**src/rtl/instruction_loader_pkg.sv**
```systemverilog
// Constants and state encoding shared by the instruction loader and the decode/control logic.
package instruction_loader_pkg;

   localparam int unsigned INSTR_MEM_ADDR_WIDTH = 8;

   localparam logic [5:0]  HALT_OPCODE = 6'b111111;
   localparam logic [31:0] HALT_WORD   = {HALT_OPCODE, 26'd0};

   localparam logic [1:0] LD_IDLE  = 2'd0;
   localparam logic [1:0] LD_LOAD  = 2'd1;
   localparam logic [1:0] LD_DONE  = 2'd2;
   localparam logic [1:0] LD_ERROR = 2'd3;

   typedef enum logic [1:0] {
      StIdle  = LD_IDLE,
      StLoad  = LD_LOAD,
      StDone  = LD_DONE,
      StError = LD_ERROR
   } ld_state_e;

endpackage

```
**src/rtl/instruction_loader_timeout_counter.sv**
```systemverilog
// Inter-byte watchdog: a loadable down-counter that flags expiry once armed by a load.
module loader_timeout_counter #(
   parameter int unsigned TIMEOUT_CYCLES = 1000000
) (
   input  logic clk,
   input  logic rst_n,
   input  logic clear,
   input  logic load,
   input  logic enable,
   output logic expired
);

   localparam int unsigned CW = (TIMEOUT_CYCLES > 2) ? $clog2(TIMEOUT_CYCLES) : 1;
   localparam logic [CW-1:0] START = CW'(TIMEOUT_CYCLES - 1);

   logic [CW-1:0] count;
   logic          armed;

   always_ff @(posedge clk or negedge rst_n) begin
      if (!rst_n) begin
         count <= '0;
         armed <= 1'b0;
      end else if (clear) begin
         count <= '0;
         armed <= 1'b0;
      end else if (load) begin
         count <= START;
         armed <= 1'b1;
      end else if (enable && armed && (count != '0)) begin
         count <= count - CW'(1);
      end
   end

   // Unarmed means no byte yet in this load, so the watchdog must stay quiet.
   assign expired = armed && (count == '0);

endmodule

```
**src/rtl/instruction_loader.sv**
```systemverilog
// Streams UART program bytes into the byte-wide instruction memory, holding fetch halted
// until the HALT word arrives, memory overflows, or the byte stream stalls.
module instruction_loader
   import instruction_loader_pkg::*;
#(
   parameter int unsigned MEM_ADDR_WIDTH = INSTR_MEM_ADDR_WIDTH,
   parameter int unsigned TIMEOUT_CYCLES = 1000000,
   parameter logic [31:0] HALT_WORD      = instruction_loader_pkg::HALT_WORD
) (
   input  logic                      i_clk,
   input  logic                      i_reset,
   input  logic                      i_start,
   input  logic [7:0]                i_rx_data,
   input  logic                      i_rx_valid,
   output logic                      o_write_instruction_mem,
   output logic [31:0]               o_instruction_mem_addr,
   output logic [31:0]               o_instruction_mem_data,
   output logic                      o_halt,
   output logic                      o_busy,
   output logic                      o_done,
   output logic                      o_error,
   output logic [MEM_ADDR_WIDTH-2:0] o_instr_count
);

   localparam int unsigned AW = MEM_ADDR_WIDTH;
   localparam int unsigned CW = MEM_ADDR_WIDTH - 1;

   ld_state_e     state;
   logic [AW:0]   addr;  // top bit set means every byte of memory has been written
   logic [1:0]    byte_idx;
   logic [23:0]   word_sr;
   logic          halt_pending;
   logic          in_load;
   logic          tmr_clear;
   logic          tmr_load;
   logic          tmr_expired;

   assign in_load   = (state == StLoad);
   assign tmr_clear = !in_load;
   assign tmr_load  = in_load && i_rx_valid;

   loader_timeout_counter #(
      .TIMEOUT_CYCLES(TIMEOUT_CYCLES)
   ) u_timeout (
      .clk    (i_clk),
      .rst_n  (i_reset),
      .clear  (tmr_clear),
      .load   (tmr_load),
      .enable (in_load),
      .expired(tmr_expired)
   );

   always_ff @(posedge i_clk or negedge i_reset) begin
      if (!i_reset) begin
         state                   <= StIdle;
         addr                    <= '0;
         byte_idx                <= '0;
         word_sr                 <= '0;
         halt_pending            <= 1'b0;
         o_write_instruction_mem <= 1'b0;
         o_instruction_mem_addr  <= '0;
         o_instruction_mem_data  <= '0;
         o_halt                  <= 1'b0;
         o_busy                  <= 1'b0;
         o_done                  <= 1'b0;
         o_error                 <= 1'b0;
         o_instr_count           <= '0;
      end else begin
         o_write_instruction_mem <= 1'b0;
         case (state)
            StLoad: begin
               // HALT completes one cycle after its last byte's write, so that write
               // is still seen with fetch halted.
               if (halt_pending) begin
                  state        <= StDone;
                  halt_pending <= 1'b0;
                  o_done       <= 1'b1;
                  o_halt       <= 1'b0;
                  o_busy       <= 1'b0;
               end else if (i_rx_valid) begin
                  if (addr[AW]) begin
                     state   <= StError;
                     o_error <= 1'b1;
                     o_halt  <= 1'b0;
                     o_busy  <= 1'b0;
                  end else begin
                     o_write_instruction_mem <= 1'b1;
                     o_instruction_mem_addr  <= 32'(addr);
                     o_instruction_mem_data  <= {24'd0, i_rx_data};
                     addr                    <= addr + (AW + 1)'(1);
                     byte_idx                <= byte_idx + 2'd1;
                     word_sr                 <= {word_sr[15:0], i_rx_data};
                     if (byte_idx == 2'd3) begin
                        o_instr_count <= o_instr_count + CW'(1);
                        if ({word_sr, i_rx_data} == HALT_WORD) begin
                           halt_pending <= 1'b1;
                        end
                     end
                  end
               end else if (tmr_expired) begin
                  state   <= StError;
                  o_error <= 1'b1;
                  o_halt  <= 1'b0;
                  o_busy  <= 1'b0;
               end
            end
            StIdle, StDone, StError: begin
               if (i_start) begin
                  state         <= StLoad;
                  addr          <= '0;
                  byte_idx      <= '0;
                  word_sr       <= '0;
                  halt_pending  <= 1'b0;
                  o_instr_count <= '0;
                  o_done        <= 1'b0;
                  o_error       <= 1'b0;
                  o_halt        <= 1'b1;
                  o_busy        <= 1'b1;
               end
            end
            default: state <= StIdle;
         endcase
      end
   end

endmodule
```
**config.mk**
```make
export PLATFORM = ihp-sg13g2
export DESIGN_NAME = instruction_loader
export DESIGN_NICKNAME = d
export VERILOG_FILES = /design/src/rtl/instruction_loader_pkg.sv /design/src/rtl/instruction_loader_timeout_counter.sv /design/src/rtl/instruction_loader.sv
export SDC_FILE = /design/constraint.sdc
export NUM_CORES = 1
export LEC_CHECK = 0
export BUFFER_PORTS_ARGS = -buffer_cell sg13g2_buf_2
export CORE_MARGIN = 20
export CORE_UTILIZATION = 55
export DETAILED_ROUTE_END_ITERATION = 16
export HOLD_SLACK_MARGIN = 0.02
export MAX_ROUTING_LAYER = Metal4
export PLACE_DENSITY = 0.88
export SETUP_SLACK_MARGIN = 0.2
export SYNTH_ARGS = -nofsm -noshare
export SYNTH_HDL_FRONTEND = slang
export SYNTH_SLANG_ARGS = --single-unit
```
**constraint.sdc**
```tcl
create_clock -name i_clk -period 1.45 [get_ports i_clk]
set_input_delay 0.29 -clock i_clk [delete_from_list [all_inputs] [get_ports i_clk]]
set_output_delay 0.29 -clock i_clk [all_outputs]
set_load 0.1 [all_outputs]
```
=== Word level (Yosys, flattened, before mapping) ===
Index checks and enable logic that the tools add are counted.

* Flip-flop bits (word level): 86
* Input bits: 12

* $add $sub $neg: 4
* Equality and inequality tests: 17
* Muxes and demuxes: 56
* Bitwise gates (word level): 2
* Reductions and logical operators: 15

{| class="wikitable"
|+ Operator list
! cell !! number
|-
| two-way mux 24 bit || 4
|-
| two-way mux 20 bit || 3
|-
| case mux 24 bit (2 select lines) || 1
|-
| two-way mux 9 bit || 4
|-
| two-way mux 7 bit || 5
|-
| == test 32 bit, second input constant || 1
|-
| two-way mux 1 bit || 22
|-
| logical NOT 20 bit || 1
|-
| nonzero test 20 bit || 1
|-
| subtractor 20 x 1 -> 20 bit, second input constant || 1
|-
| two-way mux 2 bit || 9
|-
| case mux 9 bit (2 select lines) || 1
|-
| case mux 7 bit (2 select lines) || 1
|-
| AND reduction 4 bit || 3
|-
| inequality test 2 bit, second input constant || 5
|-
| adder 9 x 1 -> 9 bit, second input constant || 1
|-
| case mux 1 bit (2 select lines) || 4
|-
| case mux 2 bit (2 select lines) || 2
|-
| adder 7 x 1 -> 7 bit, second input constant || 1
|-
| == test 2 bit, second input constant || 3
|-
| AND reduction 3 bit || 2
|-
| AND reduction 5 bit || 1
|-
| logical AND 1 bit || 4
|-
| inequality test 2 x 1 -> 1 bit, second input constant || 2
|-
| other kinds (11) || 12
|}

=== Logic depth before layout (Yosys ltp) ===
Gate-level depths: netlist (run 1).

* Depth in word-level cells: 7
* Gate-level depth with buffers: 8
* Gate-level depth less buffers: 6

=== Cells and area by module ===
Synthesis (run 1) repeated with hierarchy kept, for this count alone.

* Cell total of the unflattened synthesis: 434
* Area total of the unflattened synthesis: 7,584.2 um2

{| class="wikitable"
|+ Modules (own cells, without submodules)
! module !! times used !! cells each !! area an instance (um2) !! seq. area each (um2)
|-
| instruction_loader || 1 || 322 || 5,606.5 || 3,184.3
|-
| loader_timeout_counter || 1 || 112 || 1,977.7 || 1,028.8
|}

=== Worst setup path after synthesis (run 1) ===
No wires, ideal clock.

* Path kind: register to register
* From: register o_instr_count[0]
* To: register o_instr_count[6]
* Setup time: 0.124 ns
* Arrival: 1.134 ns
* Required time: 1.326 ns
* Setup slack: 0.192 ns
* Cell stages (with the launch flop): 6
* Period minus slack after synthesis: 1.258 ns
* Cells stage by stage: dfrbpq_1 -> and4_1 -> nand2_1 -> nor3_1 -> xnor2_1 -> nor2_1

* Longest elaborated chain between the ends: 6

{| class="wikitable"
|+ Ends and longest elaborated chain
! item !! line !! source
|-
| start: declaration || instruction_loader.sv:22 || <nowiki>output logic [MEM_ADDR_WIDTH-2:0] o_instr_count</nowiki>
|-
| start signal: assignment || instruction_loader.sv:94 || <nowiki>o_instr_count <= o_instr_count + CW'(1);</nowiki>
|-
| adder 7 x 1 -> 7 bit || instruction_loader.sv:94 ||
|-
| two-way mux 7 bit || instruction_loader.sv:93 || <nowiki>if (byte_idx == 2'd3) begin</nowiki>
|-
| two-way mux 7 bit || instruction_loader.sv:81 || <nowiki>if (addr[AW]) begin</nowiki>
|-
| two-way mux 7 bit || instruction_loader.sv:80 || <nowiki>end else if (i_rx_valid) begin</nowiki>
|-
| two-way mux 7 bit || instruction_loader.sv:74 || <nowiki>if (halt_pending) begin</nowiki>
|-
| case mux 7 bit (2 select lines) || instruction_loader.sv:70 || <nowiki>case (state)</nowiki>
|}

No other way between the ends. The select of a mux whose other input is x is not followed.
A chain may end at the register's enable or synchronous reset.

=== Worst setup path in the final report (run 1) ===
* From: register u_timeout.count[7]
* To: register u_timeout.count[10]

* Longest elaborated chain between the ends: 4
* Elaborated cells between the ends (all ways): 7
* Those cells by class: add/sub (1); eq/ne (1); mux (3); reduce/logical (2)

{| class="wikitable"
|+ Ends and longest elaborated chain
! item !! line !! source
|-
| start: declaration || instruction_loader_timeout_counter.sv:16 || <nowiki>logic [CW-1:0] count;</nowiki>
|-
| start signal: assignment || instruction_loader_timeout_counter.sv:30 || <nowiki>count <= count - CW'(1);</nowiki>
|-
| subtractor 20 x 1 -> 20 bit || instruction_loader_timeout_counter.sv:30 ||
|-
| two-way mux 20 bit || instruction_loader_timeout_counter.sv:29 || <nowiki>end else if (enable && armed && (count != '0)) begin</nowiki>
|-
| two-way mux 20 bit || instruction_loader_timeout_counter.sv:26 || <nowiki>end else if (load) begin</nowiki>
|-
| two-way mux 20 bit || instruction_loader_timeout_counter.sv:23 || <nowiki>end else if (clear) begin</nowiki>
|}

Parallel ways exist; a longest one is shown, timed or not. The select of a mux whose other input is x is not followed.

==> impl_metrics.tcl, run 1 <==
set metrics [dict create \
    ys_warn_count 1 \
    fin_area_um2 8780 \
    synth_xor_area_frac 0.0250 \
    row_count 30 \
    cts_buffers 17 \
    reg2regPathDepth 8 \
    r2r_start "u_timeout.count[7]" \
    dp_hpwl_mm 10.7 \
    dieArea_um2 24700 \
    pre_cts_ws_ns 0.0326 \
    wl_metal2_mm 7.78 \
    wl_metal4_um 779 \
    grt_max_degree 17 \
    synth.mux.area_fraction 0.0482 \
    hold_path.class "in -> reg" \
    final_nets 557 \
    drc 0 \
    required_ns 1.66 \
    hold_buffers 0 \
    vias 3317 \
    clkTransAtPathRegs_ns 0.03 \
    status "complete, but fails checks" \
    die_y_um 157 \
    synthesis.area_um2 7540 \
    pin_count 88 \
    synth_cell_types 29 \
    h-tree-depth 4 \
    timing.rr.end "u_timeout.count[10]" \
    clock_latency_ns 0.33 \
    place_congestion 0.675 \
    path_class "reg -> reg" \
    syn_inst 441 \
    min_period_over_period 0.870 \
    fin_crit_ns 1.26 \
    initial_core_util 0.570 \
    drv_slew 0 \
    ctsLongestPathBuffers 2 \
    synth_simple_gate_area_frac 0.175 \
    maxCapViolations 0 \
    cts_tree "built" \
    final_layout_size_suffix_gt1_frac 0.161 \
    path_cells "nor4_2 > buf_2 > nand4_1 > buf_1 > buf_1 > o21ai_1 > xor2_1 > nor2_1" \
    finalHoldViolations 0 \
    diodes 0 \
    drv_fanout 1 \
    grt_pass1_vias 3268 \
    final_common_cell "dfrbpq_1" \
    fin_setup_tns_ns 0 \
    worstMarginPinSlew_ns 0.226 \
    drt_wl_total_mm 13.9 \
    max_stage_delay_ns 0.19 \
    grt_overflow_total 0 \
    worstPathMaxFanout 5 \
    cellLeakagePower_nw 333 \
    drt_iter0_markers 217 \
    area_delta_synth_final_pct 16.5 \
    wl_per_cell_um 25.1 \
    place_area_um2 8120 \
    whs_path_depth 2 \
    violations "fanout limit" \
    core_area_um2 13200 \
    hold-path-endpoint "o_instruction_mem_data[1]" \
    tap_cells 0 \
    portBuffers 39 \
    synth_comb_area_leader "simple AND/OR/NAND/NOR gates" \
    setup_viol 0 \
    min_from "i_rx_data[1]" \
    ir_drop_uv 8590 \
    antenna_found_initial 0 \
    ys_seq_area_frac 0.559 \
    routed_via_density 6.00 \
    slowest_stage "dfrbpq_2" \
    layout_common_cells "dfrbpq_1, buf_2, tielo, inv_1, buf_1" \
    dr.pass1.iters 4 \
    synth_compound_gate_area_share 0.103 \
    root_buffer "buf_4" \
    finalClockSkew_ns 0.00434 \
    grt_setup_unrepaired "yes" \
    powerDensity_nw_per_um2 845 \
    end_kind "flip-flop" \
    metal3_length_mm 5.33 \
    avgSynthCellArea_um2 17.1 \
    synthFlopType "dfrbpq_1" \
    grt_pass1_wl_mm 21.7 \
    worstSetupStartpointType "flip-flop" \
    ant_nets 0 \
    arrival_ns 1.48 \
    crit_top_cell "buf_1" \
    clock_sinks 86 \
    grt_use_total 0.108 \
    die_w_um 157 \
    fin_ws_ns 0.188 \
    maxSlewHeadroom 0.910 \
    max_freq_mhz 792 \
    r2r_setup_slack_ns 0.19 \
    ys_ff_latch 86 \
]
[what timing repair did]
| item | in CTS | in global routing |
|---|---|---|
| endpoints found under the setup margin | 28 | 59 |
| gates resized for setup | 3 | 16 |
| setup buffers | 7 | 9 |
| pin swaps | 4 | 10 |
| hold endpoints to repair | 0 | 0 |
[power by group]
group | switching [mW] | total (mW) | internal, mW
Combinational | 1.33 | 1.82 | 0.488
Clock | 0.588 | 1.44 | 0.852
Sequential | 0.270 | 4.17 | 3.90
[worst max-delay path: cells and delay by family (launching register included)]
family / cells / cell delay, ns
buffers and inverters: 3 / 0.33
AOI/OAI and AO/OA: 1 / 0.14
DFF: 1 / 0.19
xor gates and xnor gates: 1 / 0.14
and+or+nand+nor: 3 / 0.35
[flip-flops by register name, indices dropped and copies added (netlist names)]
register	count
o_instr_count	7
state	2
o_instruction_mem_data	8
o_instruction_mem_addr	8
o_write_instruction_mem	1
byte_idx	2
u_timeout.count	20
o_error	1
o_busy	1
o_done	1
u_timeout.armed	1
word_sr	24
halt_pending	1
addr	9
[Yosys cell counts (4+ instances only)]
cell type	instances	area, um2
o21ai_1	37	336
or2_1	4	36.3
nor4_1	7	76.2
nand2b_1	7	63.5
nand3_1	34	308
xnor2_1	4	58.1
buf_1	64	464
xor2_1	9	131
nand2_1	18	131
and2_1	7	63.5
nor2_1	21	152
and4_1	4	58.1
nor2b_1	7	63.5
inv_1	36	196
a22oi_1	10	108
a21oi_1	26	236
mux2_1	20	363
nand4_1	6	65.3
dfrbpq_1	86	4210
a21o_1	5	63.5
nor3_1	13	118
[cells by family after synthesis]
group,count (synthesis)
AOI/OAI and AO/OA,80
xor gates and xnor gates,13
buffers and inverters,101
DFF,86
muxes,20
other,1
and+or+nand+nor,140
[worst max path at each step]
stage / start / end / depth (start not counted)
CTS: state[0] / o_instr_count[4] / 7
global placement: i_rx_valid / o_instruction_mem_data[3] / 7
global route: u_timeout.count[7] / u_timeout.count[10] / 8
finish: u_timeout.count[7] / u_timeout.count[10] / 8
detailed placement: i_rx_valid / o_instruction_mem_data[5] / 7
floorplan: u_timeout.count[0] / u_timeout.count[16] / 5
[metrics by stage]
step,utilization,hold WS [ns],power [mW],instances
after floorplan,-,0.265,5.53,488
after global placement,0.614,0.276,5.87,510
after detailed placement,0.614,0.284,5.94,510
after CTS,0.654,0.149,7.41,544
after global routing,0.664,0.143,7.70,553
final,0.664,0.164,7.42,553
[routing by layer]
layer / vias up / part of all wire / track usage
Metal1: 1703 / - / -
Metal5: - / 0 / -
Metal2: 1484 / 0.56 / 0.216
Metal3: 130 / 0.38 / 0.107
Metal4: 0 / 0.056 / 0.00170
[layout make-up]
class	count	area [um2]
fillers	616	4450
flip-flops and latches	86	4220
multi-input cells	253	2690
repair buffers	103	882
clock buffers	17	392
tie cells	48	348
inverters	36	196
clock inverters	10	54.4
No activity file was read; power rests on OpenSTA's default activity.
==> inputs of run 2 (changes only) <==
PLACE_DENSITY = 0.9   (was 0.88)
==> run 2 against run 1 <==
  * The flow still finishes with violations (fanout limit)
  * Clock skew about the same
  * First-iteration DRC count rose by 29%
  * Worst setup slack worse by 0.031 ns
  * Non-clock buffer count up 10
  * Sequential cell count is the same
  * Utilization is 0.64 points higher
  * Sequential share of layout area down 0.38 points
  * Die area unchanged
  * Total power rose by 0.85%
  * Critical path type unchanged
==> impl_metrics.tcl, run 2 (synthesis gave the netlist of run 1 again) <==
set metrics [dict create \
    maxCapViolations 0 \
    crit_buf_inv 1 \
    dp_hpwl_mm 11.2 \
    largest_reg_flops 24 \
    worstSetupStartpointType "flip-flop" \
    wl_per_cell_um 26.7 \
    maxSlewHeadroom 0.907 \
    grt_max_degree 17 \
    cts_buffers 17 \
    path_class "reg -> reg" \
    ant_nets 0 \
    drt_iter0_markers 281 \
    initial_core_util 0.570 \
    violations "fanout limit" \
    routed_via_density 5.99 \
    min_period_over_period 0.892 \
    clkTransAtPathRegs_ns 0.04 \
    combinationalPowerShare 0.249 \
    die_y_um 157 \
    hold_path.class "in -> async" \
    setup_viol 0 \
    cp_top_family "simple AND/OR/NAND/NOR gates" \
    row_count 30 \
    vias 3372 \
    max_stage_delay_ns 0.24 \
    top_register "word_sr" \
    grt_setup_unrepaired "yes" \
    power.switching_mw 2.23 \
    clock_latency_ns 0.33 \
    tap_cells 0 \
    wl_metal2_mm 8.64 \
    pin_count 88 \
    path_cells "nor4_2 > nand4_1 > buf_1 > nor4_2 > xnor2_1 > a21oi_1" \
    hold_buffers 0 \
    dieArea_um2 24700 \
    grt_use_total 0.113 \
    max_freq_mhz 773 \
    ir_drop_uv 19300 \
    arrival_ns 1.50 \
    diodes 0 \
    grt_pass1_vias 3363 \
    drc 0 \
    finalClockSkew_ns 0.00464 \
    grt_pass1_wl_mm 22.4 \
    metal3_length_mm 5.64 \
    grt_overflow_total 0 \
    status "complete, but fails checks" \
    place_area_um2 8130 \
    pwr-share-clk 0.194 \
    portBuffers 39 \
    crit_top_cell "nor4_2" \
    clock_sinks 86 \
    fin_area_um2 8870 \
    layout_common_cells "dfrbpq_1, buf_1, buf_2, tielo, inv_1" \
    power_frac_seq 0.557 \
    ctsLongestPathBuffers 2 \
    end_kind "flip-flop" \
    final_nets 567 \
    holdWs_ns 0.170 \
    fin_ws_ns 0.156 \
    fin_crit_ns 1.29 \
    fin_setup_tns_ns 0 \
    drv_fanout 1 \
    drv_slew 0 \
    p_sw_frac 0.297 \
    final_layout_size_suffix_gt1_frac 0.162 \
    p_int_mw 5.26 \
    worstMarginPinSlew_ns 0.232 \
    cts_tree "built" \
    finalHoldViolations 0 \
    cellLeakagePower_nw 324 \
    dr.pass1.iters 5 \
    pre_cts_ws_ns 0.0773 \
    slowest_stage "nor4_2" \
    drt_wl_total_mm 15.0 \
    root_buffer "buf_4" \
    antenna_found_initial 0 \
    worstPathMaxFanout 5 \
    final_common_cell "dfrbpq_1" \
    wl_metal4_um 740 \
    area_delta_synth_final_pct 17.7 \
    die_w_um 157 \
    powerDensity_nw_per_um2 844 \
    core_area_um2 13200 \
    place_congestion 0.687 \
    h-tree-depth 4 \
    required_ns 1.65 \
    biggestRegsByFlops "word_sr: 24 flops, u_timeout.count: 20 flops, addr: 9 flops" \
]
-- run 2: cell count changes in the layout (fill, tap and decap cells not counted), moves of 2 or more --
cell	delta
buf_1	+16
buf_2	-5
dfrbpq_1	-4
dfrbpq_2	+4
a21oi_1	-2
a21oi_2	+2
buf_4	-2
-- run 2: cell type report --
cell class	instances	area [um2]
Tie cell	48	348
Clock buffer	17	392
Clock inverter	10	54.4
Timing Repair Buffer	113	947
Multi-Input combinational cell	253	2710
Sequential cell	86	4220
Inverter	36	196
Fill cell	633	4360
-- run 2: worst paths after layout --
kind | slack, ns | cells past startpoint | from | end
min in group i_clk | 0.17 | 2 | i_rx_data[1] | o_instruction_mem_data[1]
max in group asynchronous | 0.77 | 3 | i_reset | halt_pending
min | 0.17 | 1 | i_reset | word_sr[5]
max reg2reg | 0.16 | 6 | u_timeout.count[6] | u_timeout.count[16]
min reg2reg | 0.30 | 2 | o_done | o_done
max | 0.16 | 6 | u_timeout.count[6] | u_timeout.count[16]
-- run 2: power groups by stage --
stage / logic, mW / clock network, mW / registers, mW
2_1_floorplan: 0.917 / 0 / 4.61
3_3_place_gp: 1.70 / 0 / 4.17
3_5_place_dp: 1.76 / 0 / 4.19
4_1_cts: 1.78 / 1.47 / 4.16
5_1_grt: 1.98 / 1.56 / 4.21
6_report: 1.87 / 1.45 / 4.17
-- run 2: timing repair --
item,4_1_cts,5_1_grt
gates cloned,0,0
gates resized for setup,3,22
pin swaps,3,21
setup buffers,10,15
endpoints found under the setup margin,15,50
-- run 2: routing by layer --
layer	track usage	vias to the layer above	share of wire
Metal5	-	-	0
Metal4	0.00151	0	0.049
Metal3	0.114	118	0.38
Metal2	0.223	1534	0.58
Metal1	-	1720	-
-- run 2: stage by stage --
| stage | power, mW | std cells | util |
|---|---|---|---|
| 5_1_grt | 7.76 | 563 | 0.670 |
| 3_3_place_gp | 5.87 | 511 | 0.615 |
| 4_1_cts | 7.42 | 548 | 0.655 |
| 6_report | 7.49 | 563 | 0.670 |
| 3_5_place_dp | 5.94 | 511 | 0.615 |
| 2_1_floorplan | 5.53 | 488 | - |
